**config.mk**
```make
export PLATFORM = ihp-sg13g2
export DESIGN_NAME = apb_requester_flat
export DESIGN_NICKNAME = d
export VERILOG_FILES = /design/src/rtl/apb_requester_if.sv /design/src/rtl/apb_requester.sv /design/src/flat_wrapper.sv
export SDC_FILE = /design/constraint.sdc
export NUM_CORES = 1
export LEC_CHECK = 0
export ABC_AREA = 1
export ABC_CLOCK_PERIOD_IN_PS = 1100
export BUFFER_PORTS_ARGS = -buffer_cell sg13g2_buf_2
export CORE_ASPECT_RATIO = 1.2
export CORE_MARGIN = 35
export CORE_UTILIZATION = 25
export DETAILED_ROUTE_END_ITERATION = 16
export PLACE_DENSITY = 0.47
export SLEW_MARGIN = 20
export SYNTH_ARGS = -nofsm -noshare
export SYNTH_HDL_FRONTEND = slang
export SYNTH_SLANG_ARGS = --single-unit
```
**constraint.sdc**
```tcl
create_clock -name pclk -period 1.1 [get_ports pclk]
set_clock_uncertainty 0.2 [all_clocks]
set_input_delay 0.055 -clock pclk [delete_from_list [all_inputs] [get_ports pclk]]
set_output_delay 0.055 -clock pclk [all_outputs]
set_load 0.02 [all_outputs]
```
**src/rtl/apb_requester_if.sv**
```systemverilog
// Purpose : bundles the command/response stream and the APB bus of apb_requester.
// Latency : none, wires only.
// Backpressure: cmd_* uses valid/ready; rsp_* is a one-cycle pulse with no ready.
//
// Ports carried:
//   cmd_valid/cmd_ready/cmd_write/cmd_addr/cmd_wdata  command stream
//   rsp_valid/rsp_rdata/rsp_error                     response pulse
//   paddr/pwdata/pwrite/psel/penable/prdata/pready    APB requester side
//
// master : the requester's view (drives cmd_ready, rsp_*, APB controls).
// slave  : the surrounding agent/target's view.
interface apb_requester_if;
   logic        cmd_valid;
   logic        cmd_ready;
   logic        cmd_write;
   logic [31:0] cmd_addr;
   logic [31:0] cmd_wdata;

   logic        rsp_valid;
   logic [31:0] rsp_rdata;
   logic        rsp_error;

   logic [31:0] paddr;
   logic [31:0] pwdata;
   logic        pwrite;
   logic        psel;
   logic        penable;
   logic [31:0] prdata;
   logic        pready;

   modport master (
      input  cmd_valid, cmd_write, cmd_addr, cmd_wdata, prdata, pready,
      output cmd_ready, rsp_valid, rsp_rdata, rsp_error,
             paddr, pwdata, pwrite, psel, penable
   );

   modport slave (
      output cmd_valid, cmd_write, cmd_addr, cmd_wdata, prdata, pready,
      input  cmd_ready, rsp_valid, rsp_rdata, rsp_error,
             paddr, pwdata, pwrite, psel, penable
   );
endinterface

```
**src/rtl/apb_requester.sv**
```systemverilog
// Purpose : single-outstanding APB requester; one command in, one SETUP/ACCESS
//           transfer out, one response pulse back (read data + timeout error).
// Latency : accept at edge k -> rsp_valid in cycle k+3 (write, or read with
//           RD_DELAY=0) or k+4 (read, RD_DELAY=1); +1 per pready=0 cycle.
// Backpressure: cmd_ready only in IDLE, no buffering; responses cannot be stalled.
//
// Ports:
//   pclk     APB clock, the only clock
//   presetn  asynchronous active-low reset; aborts any transfer silently
//   bus      apb_requester_if.master: cmd_*, rsp_*, and the APB signals
//
// Parameters:
//   RD_DELAY  0: prdata sampled on the completing ACCESS edge;
//             1: sampled one cycle later (targets with registered read data)
//   TIMEOUT   consecutive pready=0 ACCESS cycles before abort; 0 disables
module apb_requester #(
   parameter int unsigned RD_DELAY = 1,
   parameter int unsigned TIMEOUT  = 16
) (
   input logic             pclk,
   input logic             presetn,
   apb_requester_if.master bus
);

   // Counter wide enough to hold TIMEOUT-1; at least one bit.
   localparam int unsigned CW = (TIMEOUT < 2) ? 1 : $clog2(TIMEOUT + 1);
   localparam bit          TO_EN = (TIMEOUT != 0);
   localparam logic [CW-1:0] TO_LAST = CW'((TIMEOUT == 0) ? 0 : TIMEOUT - 1);

   typedef enum logic [2:0] {
      IDLE    = 3'd0,
      SETUP   = 3'd1,
      ACCESS  = 3'd2,
      CAPTURE = 3'd3,
      RESP    = 3'd4
   } state_t;

   state_t        state, state_nxt;
   logic [31:0]   paddr_q;
   logic [31:0]   pwdata_q;
   logic          pwrite_q;
   logic [31:0]   rdata_q;
   logic          err_q;
   logic [CW-1:0] wait_cnt;

   // Per-cycle strobes produced by the next-state logic.
   logic accept;     // command taken in IDLE
   logic cap_rd;     // sample prdata into the response register
   logic abort;      // timeout reached: flag error, drop data
   logic wait_inc;   // another pready=0 ACCESS cycle
   logic done;       // RESP -> IDLE: clear per-transfer state

   always_comb begin
      state_nxt = state;
      accept    = 1'b0;
      cap_rd    = 1'b0;
      abort     = 1'b0;
      wait_inc  = 1'b0;
      done      = 1'b0;
      unique case (state)
         IDLE: begin
            if (bus.cmd_valid) begin
               accept    = 1'b1;
               state_nxt = SETUP;
            end
         end
         SETUP: state_nxt = ACCESS;
         ACCESS: begin
            // pready wins over a timeout landing in the same cycle.
            if (bus.pready) begin
               if (pwrite_q) begin
                  state_nxt = RESP;
               end else if (RD_DELAY == 0) begin
                  cap_rd    = 1'b1;
                  state_nxt = RESP;
               end else begin
                  state_nxt = CAPTURE;
               end
            end else if (TO_EN && (wait_cnt == TO_LAST)) begin
               // This is the TIMEOUT-th consecutive wait cycle.
               abort     = 1'b1;
               state_nxt = RESP;
            end else begin
               wait_inc = 1'b1;
            end
         end
         CAPTURE: begin
            cap_rd    = 1'b1;
            state_nxt = RESP;
         end
         RESP: begin
            done      = 1'b1;
            state_nxt = IDLE;
         end
         default: state_nxt = IDLE;
      endcase
   end

   always_ff @(posedge pclk or negedge presetn) begin
      if (!presetn) begin
         state <= IDLE;
      end else begin
         state <= state_nxt;
      end
   end

   // Address/data/direction change only on acceptance and hold otherwise.
   always_ff @(posedge pclk or negedge presetn) begin
      if (!presetn) begin
         paddr_q  <= '0;
         pwdata_q <= '0;
         pwrite_q <= 1'b0;
      end else if (accept) begin
         paddr_q  <= bus.cmd_addr;
         pwdata_q <= bus.cmd_wdata;
         pwrite_q <= bus.cmd_write;
      end
   end

   // Response data stays 0 except after a read capture, so writes and
   // timeouts report 0 without extra muxing.
   always_ff @(posedge pclk or negedge presetn) begin
      if (!presetn) begin
         rdata_q  <= '0;
         err_q    <= 1'b0;
         wait_cnt <= '0;
      end else begin
         if (cap_rd) begin
            rdata_q <= bus.prdata;
         end else if (abort || done) begin
            rdata_q <= '0;
         end

         if (abort) begin
            err_q <= 1'b1;
         end else if (done) begin
            err_q <= 1'b0;
         end

         if (done) begin
            wait_cnt <= '0;
         end else if (wait_inc && TO_EN) begin
            wait_cnt <= wait_cnt + CW'(1);
         end
      end
   end

   // Bus controls decode straight from state so reset drops psel/penable at once.
   assign bus.cmd_ready = (state == IDLE);
   assign bus.psel      = (state == SETUP) || (state == ACCESS);
   assign bus.penable   = (state == ACCESS);
   assign bus.paddr     = paddr_q;
   assign bus.pwdata    = pwdata_q;
   assign bus.pwrite    = pwrite_q;
   assign bus.rsp_valid = (state == RESP);
   assign bus.rsp_rdata = rdata_q;
   assign bus.rsp_error = err_q;

endmodule

```
**src/flat_wrapper.sv**
```systemverilog
// flat-port wrapper written by rule: the top's interface ports become plain ports
module apb_requester_flat 
#(
   parameter int unsigned RD_DELAY = 1,
   parameter int unsigned TIMEOUT  = 16
)
  (pclk, presetn, bus_cmd_valid, bus_cmd_write, bus_cmd_addr, bus_cmd_wdata, bus_prdata, bus_pready, bus_cmd_ready, bus_rsp_valid, bus_rsp_rdata, bus_rsp_error, bus_paddr, bus_pwdata, bus_pwrite, bus_psel, bus_penable);
  apb_requester_if bus_i ();
  input logic pclk;
  input logic presetn;
  input wire logic [$bits(bus_i.cmd_valid)-1:0] bus_cmd_valid;
  input wire logic [$bits(bus_i.cmd_write)-1:0] bus_cmd_write;
  input wire logic [$bits(bus_i.cmd_addr)-1:0] bus_cmd_addr;
  input wire logic [$bits(bus_i.cmd_wdata)-1:0] bus_cmd_wdata;
  input wire logic [$bits(bus_i.prdata)-1:0] bus_prdata;
  input wire logic [$bits(bus_i.pready)-1:0] bus_pready;
  output wire logic [$bits(bus_i.cmd_ready)-1:0] bus_cmd_ready;
  output wire logic [$bits(bus_i.rsp_valid)-1:0] bus_rsp_valid;
  output wire logic [$bits(bus_i.rsp_rdata)-1:0] bus_rsp_rdata;
  output wire logic [$bits(bus_i.rsp_error)-1:0] bus_rsp_error;
  output wire logic [$bits(bus_i.paddr)-1:0] bus_paddr;
  output wire logic [$bits(bus_i.pwdata)-1:0] bus_pwdata;
  output wire logic [$bits(bus_i.pwrite)-1:0] bus_pwrite;
  output wire logic [$bits(bus_i.psel)-1:0] bus_psel;
  output wire logic [$bits(bus_i.penable)-1:0] bus_penable;
  assign bus_i.cmd_valid = bus_cmd_valid;
  assign bus_i.cmd_write = bus_cmd_write;
  assign bus_i.cmd_addr = bus_cmd_addr;
  assign bus_i.cmd_wdata = bus_cmd_wdata;
  assign bus_i.prdata = bus_prdata;
  assign bus_i.pready = bus_pready;
  assign bus_cmd_ready = bus_i.cmd_ready;
  assign bus_rsp_valid = bus_i.rsp_valid;
  assign bus_rsp_rdata = bus_i.rsp_rdata;
  assign bus_rsp_error = bus_i.rsp_error;
  assign bus_paddr = bus_i.paddr;
  assign bus_pwdata = bus_i.pwdata;
  assign bus_pwrite = bus_i.pwrite;
  assign bus_psel = bus_i.psel;
  assign bus_penable = bus_i.penable;
  apb_requester #(.RD_DELAY(RD_DELAY), .TIMEOUT(TIMEOUT)) u_core (.pclk(pclk), .presetn(presetn), .bus(bus_i));
endmodule
```
After elaboration in Yosys (flattened, before gate mapping)
Cells that the tools add are included.
{"block": "totals", "reg_bits": 106, "latch_bits": 0, "ramBits": 0, "romBits": 0, "wordCells": 43, "memories": 0}
{"block": "op_classes", "n_addsub": 1, "mul": 0, "n_div": 0, "n_lt_le_gt_ge": 0, "n_eq_ne": 7, "shifts": 0, "n_mux": 21, "n_bitwise": 0, "reduce_logical": 7}
{"operator": "$mux 32", "count": 2}
{"operator": "$mux 1", "count": 12}
{"operator": "$mux 3", "count": 4}
{"operator": "$pmux 3 s4", "count": 1}
{"operator": "$mux 5", "count": 2}
{"operator": "$eq 3x2->1 const B", "count": 2}
{"operator": "$reduce_bool 2->1", "count": 3}
{"operator": "$add 5x1->5 const B", "count": 1}
{"operator": "$eq 5x4->1 const B", "count": 1}
{"operator": "$eq 3x1->1 const B", "count": 1}
{"operator": "$eq 3x3->1 const B", "count": 1}
{"operator": "$logic_not 3->1", "count": 1}
{"operator": "$ne 3x2->1 const B", "count": 1}
{"operator": "$logic_or 1x1->1", "count": 2}
{"operator": "$ne 2x2->1 const B", "count": 1}
{"operator": "$reduce_and 2->1", "count": 1}

Logic depth before layout (Yosys ltp)
Gate-level depths: netlist (run 1).
{"block": "depth", "word_depth": 7, "ltp_mapped": 8, "ltp_nobuf": 7}

Least setup slack after synthesis (run 1)
No wires, ideal clock.
{"block": "synth_timing", "kind": "flip-flop to flip-flop", "startpoint": "reg u_core.state[0]", "endpoint": "reg u_core.rdata_q[10] (netlist: u_core.bus.rsp_rdata[10])", "setup_ps": 117, "arrival_time_ps": 815, "required_ps": 783, "setup_slack_ps": -32, "path_stages_with_launch": 8, "period_less_slack_ps": 1132, "cell_sequence": "dfrbpq_1 -> inv_2 -> nand3b_1 -> inv_1 -> nor2_2 -> buf_8 -> nand3_1 -> nand2_1"}
{"block": "synth_between", "elab_chain_len": 4, "elab_cells_between_ends": 9, "cone_classes": "eq/ne: 3; mux: 4; reduce/logical: 2"}
{"element": "start: declaration", "line_no": "apb_requester.sv:38", "text": "state_t state, state_nxt;"}
{"element": "start signal: assignment", "line_no": "apb_requester.sv:103", "text": "state <= state_nxt;"}
{"element": "$eq 3x3->1"}
{"element": "named net bus_rsp_valid", "line_no": "flat_wrapper.sv:18", "text": "output wire logic [$bits(bus_i.rsp_valid)-1:0] bus_rsp_valid;"}
{"element": "$mux 1", "line_no": "apb_requester.sv:60", "text": "unique case (state)"}
{"element": "$logic_or 1x1->1", "line_no": "apb_requester.sv:130", "text": "end else if (abort || done) begin"}
{"element": "$reduce_bool 2->1 (no line)"}
{"element": "end signal: assignment", "line_no": "apb_requester.sv:129", "text": "rdata_q <= bus.prdata;"}
{"element": "end: declaration", "line_no": "apb_requester.sv:42", "text": "logic [31:0] rdata_q;"}
The timed path passes the listed nets, and every way through them passes these cells.
A chain may end at the register's enable or synchronous reset.

Final worst setup path (run 1)
{"block": "layout_timing", "startpoint": "reg u_core.state[2]", "endpoint": "reg u_core.paddr_q[2] (netlist: u_core.bus.paddr[2])"}
{"block": "layout_between", "elab_chain_len": 2}
{"element": "$logic_not 3->1", "line_no": "apb_requester.sv:60"}
{"element": "$mux 1", "line_no": "apb_requester.sv:60"}
{"element": "end signal: assignment", "line_no": "apb_requester.sv:114", "text": "paddr_q <= bus.cmd_addr;"}
{"element": "end: declaration", "line_no": "apb_requester.sv:39", "text": "logic [31:0] paddr_q;"}
Every way passes these cells.

==> out/metrics.yaml, run 1 <==
power:
  power_frac_seq_pct: 44.9
  p_sw_share_pct: 27.6
  internal-power_mw: 13.1
  vdd_drop_max_v: 0.0118
  power_mw: 18.0
  p_switching_mw: 4.97
  cellPowerDensity_nw_per_um2: 1270
  cellLeakagePower_nw: 1230
  p_clk_share_pct: 18.5
  power_frac_comb_pct: 36.5
clocking:
  clockBufferDepth: 2
  cts_tree: "done"
  cts_root_buf: "buf_8"
  ctsHtreeMaxLevel: 4
  numCtsBuffers: 17
  cts_sinks: 106
  cts.clk_slew.worst_paths_ns: 0.03
  clock_latency_ns: 0.30
cells_and_area:
  fillCellCount: 1870
  layout.area.seq_um2: 5200
  stdcell_count: 900
  final_nets: 997
  final_area_um2: 14200
  drive_above_1_share_pct: 35.7
  diodes: 0
  multi_input_area_um2: 2330
  finish.utilization_pct: 44.8
  area_growth_syn_to_layout_pct: 74.0
die:
  fp.dieArea_um2: 63000
  taps: 0
  die_x_um: 235
  die_y_um: 268
  io_pins: 203
  coreArea_um2: 31700
  start_util_pct: 25.8
  rows: 51
global_routing:
  grt.total_usage_pct: 5.27
  gr-total-overflow: 0
  grt_start_max_net_pins: 17
  grt_pass1_vias: 4911
  grt_pass1_wl_mm: 36.7
  antenna_found_initial: 0
placed_design:
  dp_hpwl_mm: 19.8
  gp_congestion: 0.582
  portBuffers: 202
  pre_cts_ws_ns: -0.157
  dpl_cell_area_um2: 10700
  dp_cells: 750
worst_setup_path:
  crit_required_ns: 1.08
  cp_slowest_cell: "dfrbpq_2"
  cp-start-kind: "register"
  worstPathMaxFanout: 8
  cp_cell_sequence: "nor2_2 -> nand2_2 -> inv_2 -> nand2_2 -> buf_8 -> buf_2 -> buf_8 -> buf_16 -> o21ai_1"
  cp_top_family: "buffers and inverters"
  cp_data_arrival_time_ns: 1.18
  slowest_delay_ns: 0.20
  path_buf_inv: 5
  critical_path_class: "register to register"
  end_kind: "register"
  r2r_slack_ns: -0.1
synth:
  synth_common_cells: "144 x nand2_1, 106 x dfrbpq_1, 70 x inv_1, 70 x o21ai_1, 38 x nand3_1"
  synth_top_flop_cell: "dfrbpq_1"
  ys_seq_elements: 106
  synth_area_per_cell_um2: 17.1
  synthesis.nets: 580
  yosys.area_share.simple_pct: 19.8
  synth_comb_area_leader: "simple AND/OR/NAND/NOR gates"
  yosys.cell_types.count: 22
  synthTopCellsByArea: "dfrbpq_1 64%, nand2_1 13%, o21ai_1 7.8%"
  synth_most_common_cell: "nand2_1"
  synth_mux_area_share_pct: 0
  yosys.area.top_type: "dfrbpq_1"
  ys_warn_count: 1
  synth_top_area_share_pct: 63.5
  syn_inst: 479
  synth_compound_area_share_pct: 7.88
  synth_xor_area_share_pct: 0.178
  netlist_area_um2: 8180
  yosysSeqAreaShare_pct: 63.5
timing:
  hold_slack_ns: 0.0860
  hold_violations: 0
  finalSetupTns_ns: -2.84
  slew_viol_final: 0
  rsz0062_at_grt: "true"
  slew_headroom_pct: 90.5
  period_share_pct: 109
  setup_ws_ns: -0.0998
  period_needed_ns: 1.20
  finalSetupViolCount: 99
  worst_pin_slew_ns: 0.239
  drv_fanout: 1
  max_clock_freq_mhz: 833
detailed_routing:
  vias_per_cell: 4.91
  wl_per_cell_um: 28.3
  finalWirelength_mm: 25.5
  drt_first_pass_iters: 4
  postRouteAntennaNets: 0
  drc_errors: 0
  vias: 4417
  drtIter0Drc: 213
status:
  violations: "max-fanout violations, negative setup slack"
  status: "finished with violations"
job:
  cap_violations: 0
hold_path:
  holdCritPathClass: "register to register"
==> area by class of cell <==
class,count,share of cell area (%)
clock inverter,6,0.230
sequential,106,36.5
timing repair buffer,422,38.7
clock buffer,17,5.27
multi-input combinational,277,16.4
inverter,72,2.86
==> final timing paths <==
check                                        startpoint                 endpoint  cells past startpoint
worst min register to register  u_core.bus.rsp_rdata[8]  u_core.bus.rsp_rdata[8]                      2
worst min-delay path            u_core.bus.rsp_rdata[8]  u_core.bus.rsp_rdata[8]                      2
worst max register to register          u_core.state[2]      u_core.bus.paddr[2]                      9
worst max-delay path                    u_core.state[2]      u_core.bus.paddr[2]                      9
min in group asynchronous                       presetn  u_core.bus.rsp_rdata[8]                      2
max in group asynchronous                       presetn      u_core.bus.paddr[8]                      5
==> per-layer routing <==
metal	track usage, %	wire (um)	part of all wire (%)	vias to the layer above
Metal3	8.89	11700	46	28
Metal2	12.5	13600	53	1968
Metal5	0	0	0	-
Metal1	-	-	-	2421
Metal4	0	165	0.65	0
==> cells in the final DEF (no fill, tap or decap), types with 7 or more instances in the layout <==
cell type	count
dfrbpq_1	103
o21ai_1	70
buf_16	30
buf_1	48
nand2_1	133
nand3_1	38
buf_2	219
buf_8	35
dlygate4sd3_1	100
inv_1	74
buf_4	7
nand2_2	16
==> power by group through the flow <==
stage,Clock (mW),Sequential (mW),Combinational (mW)
after floorplan,0,8.90,1.76
final,3.34,8.10,6.59
after global placement,0,8.11,5.04
after CTS,3.44,8.10,6.17
after global routing,3.58,8.23,7.21
after detailed placement,0,8.12,5.14
==> logic make-up after synthesis <==
family | after synthesis
AO/OA/AOI/OAI | 71
XOR/XNOR | 1
buffers and inverters | 96
flip-flops | 106
AND/OR/NAND/NOR | 205
==> registers in the layout, indices dropped and copies added (netlist names) <==
| register | flops |
|---|---|
| u_core.bus.paddr | 32 |
| u_core.bus.pwdata | 32 |
| u_core.bus.rsp_rdata | 32 |
| u_core.wait_cnt | 5 |
| u_core.state | 3 |
| u_core.bus.pwrite | 1 |
| u_core.bus.rsp_error | 1 |
==> worst min-delay path: cells and delay by family (launching register included) <==
| kind | cells | cell delay [ns] |
|---|---|---|
| DFF | 1 | 0.17 |
| and+or+nand+nor | 2 | 0.08 |
==> what timing repair did <==
item | 4_1_cts | 5_1_grt
gates resized for setup | 69 | 44
endpoints found under the setup margin | 94 | 108
hold endpoints to repair | 134 | 18
hold buffers | 99 | 1
pin swaps | 9 | 22
setup buffers | 21 | 13
Note: power is estimated with default switching activity, not from simulation.
==> run 2, diff against run 1 <==
- BUFFER_PORTS_ARGS: -buffer_cell sg13g2_buf_2 -> unset
- DONT_BUFFER_PORTS: unset -> 1
- PLACE_DENSITY: 0.47 -> 0.4
==> run 2 against run 1 <==
  * Die area unchanged
  * Sequential power increased by 16%
  * Register-to-register slack improved by 0.06 ns
  * Sequential share of layout area increased by 7.0 points
  * The run ends with negative hold slack, max-fanout violations, negative setup slack unresolved
  * Critical path depth decreased by 4
  * Highest routed layer unchanged
  * Utilization decreased by 7.2 points
  * Critical endpoint is now bus_psel
  * Power decreased by 8.1%
  * Critical path type is now register to output pin
  * Global-route usage decreased by 0.52 points
  * Via count decreased by 18%
==> out/metrics.yaml, run 2 (synthesized netlist as in run 1, its figures left out) <==
die:
  fp.dieArea_um2: 63000  # unchanged
  die_x_um: 235  # unchanged
  die_y_um: 268  # unchanged
  start_util_pct: 25.8  # unchanged
  taps: 0  # unchanged
  rows: 51  # unchanged
  io_pins: 203  # unchanged
  coreArea_um2: 31700  # unchanged
timing:
  period_share_pct: 104  # was 109%
  finalSetupTns_ns: -1.44  # was -2.84 ns
  hold_violations: 106  # was 0
  worst_pin_slew_ns: 0.174  # was 0.239 ns
  setup_ws_ns: -0.0475  # was -0.0998 ns
  period_needed_ns: 1.15  # was 1.20 ns
  finalSetupViolCount: 75  # was 99
  slew_headroom_pct: 93.1  # was 90.5%
  slew_viol_final: 0  # unchanged
  max_clock_freq_mhz: 871  # was 833 MHz
  rsz0062_at_grt: "true"  # unchanged
  hold_slack_ns: -0.329  # was 0.0860 ns
  drv_fanout: 1  # unchanged
power:
  p_sw_share_pct: 27.6  # about the same
  power_frac_seq_pct: 56.6  # was 44.9%
  power_frac_comb_pct: 23.3  # was 36.5%
  internal-power_mw: 12.0  # was 13.1 mW
  p_switching_mw: 4.57  # was 4.97 mW
  vdd_drop_max_v: 0.0152  # was 0.0118 V
  cellPowerDensity_nw_per_um2: 1390  # was 1270 nW/um^2
  cellLeakagePower_nw: 1350  # was 1230 nW
  p_clk_share_pct: 20.1  # was 18.5%
detailed_routing:
  drc_errors: 0  # unchanged
  wl_per_cell_um: 34.5  # was 28.3 um
  vias_per_cell: 5.47  # was 4.91
  drt_first_pass_iters: 4  # unchanged
  dr_wl_metal4_um: 29  # was 165 um
  vias: 3633  # was 4417
  wl_metal3_mm: 11.8  # was 11.7 mm
  drtIter0Drc: 127  # was 213
  finalWirelength_mm: 22.9  # was 25.5 mm
  postRouteAntennaNets: 0  # unchanged
  wirelength_metal2_mm: 11.1  # was 13.6 mm
worst_setup_path:
  cp-start-kind: "register"  # unchanged
  cp_cell_sequence: "inv_4 -> nand2_2 -> buf_8 -> o21ai_1 -> buf_2"  # was nor2_2 -> nand2_2 -> inv_2 -> nand2_2 -> buf_8 -> buf_2 -> buf_8 -> buf_16 -> o21ai_1
  cp_data_arrival_time_ns: 0.89  # was 1.18 ns
  worstPathMaxFanout: 3  # was 8
  cp_top_family: "buffers and inverters"  # unchanged
  r2r_slack_ns: -0.04  # was -0.1 ns
  cp_slowest_cell: "dfrbpq_2"  # unchanged
  path_buf_inv: 3  # was 5
  slowest_delay_ns: 0.20  # about the same
  critical_path_class: "register to output pin"  # was register to register
  end_kind: "output pin"  # was register
  crit_required_ns: 0.84  # was 1.08 ns
cells_and_area:
  final_cell_mix: "128 x nand2_1, 103 x dfrbpq_1, 102 x dlygate4sd3_1"  # was 219 x buf_2, 133 x nand2_1, 103 x dfrbpq_1
  area_growth_syn_to_layout_pct: 46.0  # was 74.0%
  final_nets: 761  # was 997
  mostFrequentLayoutCell: "nand2_1"  # was buf_2
  drive_above_1_share_pct: 16.6  # was 35.7%
  final_area_um2: 11900  # was 14200 um^2
  finish.utilization_pct: 37.6  # was 44.8%
  diodes: 0  # unchanged
global_routing:
  grt_pass1_vias: 3932  # was 4911
  antenna_found_initial: 0  # unchanged
  grt.total_usage_pct: 4.75  # was 5.27%
  gr-total-overflow: 0  # unchanged
  grt_start_max_net_pins: 107  # was 17
  grt_pass1_wl_mm: 32.5  # was 36.7 mm
clocking:
  clockBufferDepth: 2  # unchanged
  cts_root_buf: "buf_8"  # unchanged
  cts_tree: "done"  # unchanged
  ctsHtreeMaxLevel: 4  # unchanged
  numCtsBuffers: 17  # unchanged
  cts.clk_slew.worst_paths_ns: 0.03  # about the same
  clock_latency_ns: 0.30  # about the same
  cts_sinks: 106  # unchanged
placed_design:
  dp_hpwl_mm: 18.0  # was 19.8 mm
  pre_cts_ws_ns: -0.0615  # was -0.157 ns
  portBuffers: 0  # was 202
  gp_congestion: 0.597  # was 0.582
  dpl_cell_area_um2: 8860  # was 10700 um^2
hold_path:
  holdCritPathClass: "primary input to async pin"  # was register to register
status:
  status: "finished with violations"  # unchanged
  violations: "negative hold slack, max-fanout violations, negative setup slack"  # was max-fanout violations, negative setup slack
job:
  cap_violations: 0  # unchanged
## run 2: changes by cell type in the layout (fill, tap and decap cells not counted), moves of 4 or more
cell / previous run / this run
buf_1: 48 / 25
buf_2: 219 / 12
buf_4: 7 / 11
buf_8: 35 / 26
nand2_1: 133 / 128
nand2_2: 16 / 21
## run 2: power groups by stage
stage               logic, mW  registers, mW  clock network [mW]
floorplan                1.76           8.90                   0
global placement         2.78           9.51                   0
detailed placement       2.87           9.50                   0
CTS                      3.16           9.48                3.46
global route             4.24           9.61                3.59
finish                   3.86           9.39                3.34
## run 2: final timing paths
kind	from	to	cells after the start
min in group pclk	bus_prdata[28]	u_core.bus.rsp_rdata[28]	3
max	u_core.state[2]	bus_psel	5
min reg2reg	u_core.bus.pwrite	u_core.bus.pwrite	2
min	presetn	u_core.bus.pwdata[29]	0
max reg2reg	u_core.state[2]	u_core.bus.rsp_rdata[27]	9
max in group asynchronous	presetn	u_core.bus.pwdata[31]	0
## run 2: worst register-to-register path, delay by kind of cell, from the launching register on
| family | cells | stage delay, ns |
|---|---|---|
| AND/OR/NAND/NOR | 5 | 0.32 |
| buffers and inverters | 4 | 0.30 |
| flip-flops | 1 | 0.21 |
## run 2: final cells by class
class	instances	area [um^2]
Clock inverter	6	32.7
Fill cell	1958	19800
Inverter	72	403
Timing Repair Buffer	186	3200
Multi-Input combinational cell	277	2350
Clock buffer	17	749
Sequential cell	106	5200
## run 2: routing by layer
layer | track usage, % | vias to the layer above | part of all wire, %
Metal4 | 0 | 0 | 0.13
Metal3 | 8.85 | 12 | 51
Metal5 | 0 | - | 0
Metal2 | 10.2 | 1670 | 48
Metal1 | - | 1951 | -
## run 2: per-stage QoR
| step | total power, mW | instances |
|---|---|---|
| finish | 16.6 | 664 |
| global route | 17.4 | 664 |
| global placement | 12.3 | 530 |
| detailed placement | 12.4 | 530 |
| CTS | 16.1 | 654 |
| floorplan | 10.7 | 479 |
## run 2: timing repair
item	4_1_cts	5_1_grt
hold buffers	99	3
endpoints found under the hold margin	212	109
resized for setup	17	54
endpoints found under the setup margin	91	108
setup buffers	2	7
pin swaps	2	14
==> run 3, diff against run 2 <==
- SETUP_SLACK_MARGIN: unset -> 0.02
- SKIP_LAST_GASP: unset -> 1
==> run 3 against run 2 <==
  * The run still ends with negative hold slack, max-fanout violations, negative setup slack unresolved
  * Global-route usage barely moved
  * Non-clock buffer count rose by 19
  * Die area unchanged
  * Critical path depth is 2 higher
  * Via count is 2.1% higher
  * Setup slack got worse by 0.074 ns
  * Critical endpoint is now bus_penable
  * Largest cell class unchanged
==> out/metrics.yaml, run 3 (synthesized netlist as in run 1, its figures left out) <==
worst_setup_path:
  path_buf_inv: 5  # was 3
  cp_data_arrival_time_ns: 0.97  # was 0.89 ns
  cp_slowest_cell: "dfrbpq_2"  # unchanged
  cp_cell_sequence: "inv_4 -> nand2_2 -> buf_2 -> buf_8 -> buf_1 -> nor2_2 -> buf_8"  # was inv_4 -> nand2_2 -> buf_8 -> o21ai_1 -> buf_2
  cp_top_family: "buffers and inverters"  # unchanged
  cp_common_cell: "buf_8"
  crit_required_ns: 0.84  # about the same
  critical_path_class: "register to output pin"  # unchanged
  end_kind: "output pin"  # unchanged
  cp-start-kind: "register"  # unchanged
  worstPathMaxFanout: 3  # unchanged
  slowest_delay_ns: 0.20  # about the same
clocking:
  cts_tree: "done"  # unchanged
  ctsHtreeMaxLevel: 4  # unchanged
  cts_root_buf: "buf_8"  # unchanged
  cts.clk_slew.worst_paths_ns: 0.03  # about the same
  postCtsHoldBufs: 99  # unchanged
  clock_latency_ns: 0.30  # about the same
  clockBufferDepth: 2  # unchanged
  cts_sinks: 106  # unchanged
  numCtsBuffers: 17  # unchanged
timing:
  setup_ws_ns: -0.122  # was -0.0475 ns
  period_share_pct: 111  # was 104%
  finalSetupTns_ns: -6.59  # was -1.44 ns
  worst_pin_slew_ns: 0.170  # was 0.174 ns
  rsz0062_at_grt: "true"  # unchanged
  slew_headroom_pct: 93.2  # was 93.1%
  max_clock_freq_mhz: 819  # was 871 MHz
  hold_slack_ns: -0.333  # was -0.329 ns
  drv_fanout: 1  # unchanged
  period_needed_ns: 1.22  # was 1.15 ns
  finalSetupViolCount: 107  # was 75
  slew_viol_final: 0  # unchanged
  hold_violations: 106  # unchanged
power:
  power_mw: 17.8  # was 16.6 mW
  cellPowerDensity_nw_per_um2: 1400  # was 1390 nW/um^2
  vdd_drop_max_v: 0.0158  # was 0.0152 V
  cellLeakagePower_nw: 1320  # was 1350 nW
cells_and_area:
  final_nets: 780  # was 761
  final_cell_mix: "121 x nand2_1, 103 x dfrbpq_1, 99 x dlygate4sd3_1"  # was 128 x nand2_1, 103 x dfrbpq_1, 102 x dlygate4sd3_1
  area_growth_syn_to_layout_pct: 55.6  # was 46.0%
  diodes: 0  # unchanged
  fillCellCount: 1866  # was 1958
  multi_input_area_um2: 2370  # was 2350 um^2
  stdcell_count: 692  # was 664
  finish.utilization_pct: 40.1  # was 37.6%
  mostFrequentLayoutCell: "nand2_1"  # unchanged
  drive_above_1_share_pct: 18.8  # was 16.6%
  layout.area.seq_um2: 5200  # unchanged
  final_area_um2: 12700  # was 11900 um^2
global_routing:
  antenna_found_initial: 0  # unchanged
  grt_pass1_wl_mm: 32.8  # was 32.5 mm
  grt.total_usage_pct: 4.80  # was 4.75%
  gr-total-overflow: 0  # unchanged
  grt_start_max_net_pins: 107  # unchanged
  grt_pass1_vias: 3916  # was 3932
detailed_routing:
  postRouteAntennaNets: 0  # unchanged
  drtIter0Drc: 143  # was 127
  finalWirelength_mm: 23.3  # was 22.9 mm
  wl_per_cell_um: 33.6  # was 34.5 um
  vias_per_cell: 5.36  # was 5.47
  vias: 3708  # was 3633
  drc_errors: 0  # unchanged
  drt_first_pass_iters: 4  # unchanged
die:
  coreArea_um2: 31700  # unchanged
  rows: 51  # unchanged
  die_y_um: 268  # unchanged
  io_pins: 203  # unchanged
  die_x_um: 235  # unchanged
  taps: 0  # unchanged
  fp.dieArea_um2: 63000  # unchanged
  start_util_pct: 25.8  # unchanged
placed_design:
  gp_congestion: 0.601  # was 0.597
  dpl_cell_area_um2: 8830  # was 8860 um^2
  dp_hpwl_mm: 17.6  # was 18.0 mm
  dp_cells: 529  # was 530
  pre_cts_ws_ns: -0.118  # was -0.0615 ns
  portBuffers: 0  # unchanged
hold_path:
  holdCritPathClass: "primary input to async pin"  # unchanged
status:
  violations: "negative hold slack, max-fanout violations, negative setup slack"  # unchanged
  status: "finished with violations"  # unchanged
job:
  cap_violations: 0  # unchanged
[run 3: cell count changes in the layout (fill, tap and decap cells not counted), sizes merged]
cell / delta
dlygate4sd3: -3
buf: +31
[run 3: routing by layer]
metal,track usage [%],wire (um),up-vias
Metal5,0,0,-
Metal3,8.52,11500,42
Metal2,10.9,11500,1672
Metal4,0,200,0
Metal1,-,-,1994
[run 3: final cells by class]
cell class,count,area share (%)
inverters,72,3.17
flip-flops and latches,106,40.9
clock inverters,6,0.257
clock buffers,26,6.40
multi-input cells,277,18.6
repair buffers,205,30.7
[run 3: final timing paths]
| path | startpoint | endpoint | slack, ns | cells past startpoint |
|---|---|---|---|---|
| worst min register to register | u_core.bus.pwrite | u_core.bus.pwrite | 0.11 | 2 |
| worst max-delay path | u_core.state[2] | bus_penable | -0.12 | 7 |
| worst max register to register | u_core.state[2] | u_core.bus.rsp_rdata[25] | -0.10 | 10 |
| min in group pclk | bus_cmd_wdata[7] | u_core.bus.pwdata[7] | 0.04 | 3 |
| max in group asynchronous | presetn | u_core.bus.rsp_rdata[8] | 0.96 | 0 |
| worst min-delay path | presetn | u_core.bus.pwdata[28] | -0.33 | 0 |
[run 3: worst reg2reg max path, stage delays in order (launching register included)]
cell	delay, ns
dfrbpq_2	0.21
inv_4	0.03
nand2_2	0.03
buf_2	0.08
buf_1	0.07
nor2_2	0.04
nor2_2	0.11
buf_8	0.12
buf_16	0.07
nand3_1	0.08
nand2_1	0.04
[run 3: repair_timing]
item | in CTS | in global routing
setup endpoints to repair | 106 | 110
pin swaps | 50 | 18
hold endpoints to repair | 212 | 106
setup buffers | 23 | 13
gates resized for setup | 98 | 32
[run 3: report_power, final]
group          switching (mW)  total, mW  internal (mW)
Combinational            1.79       4.90           3.10
Clock                    1.17       3.46           2.28
Sequential               1.84       9.41           7.56
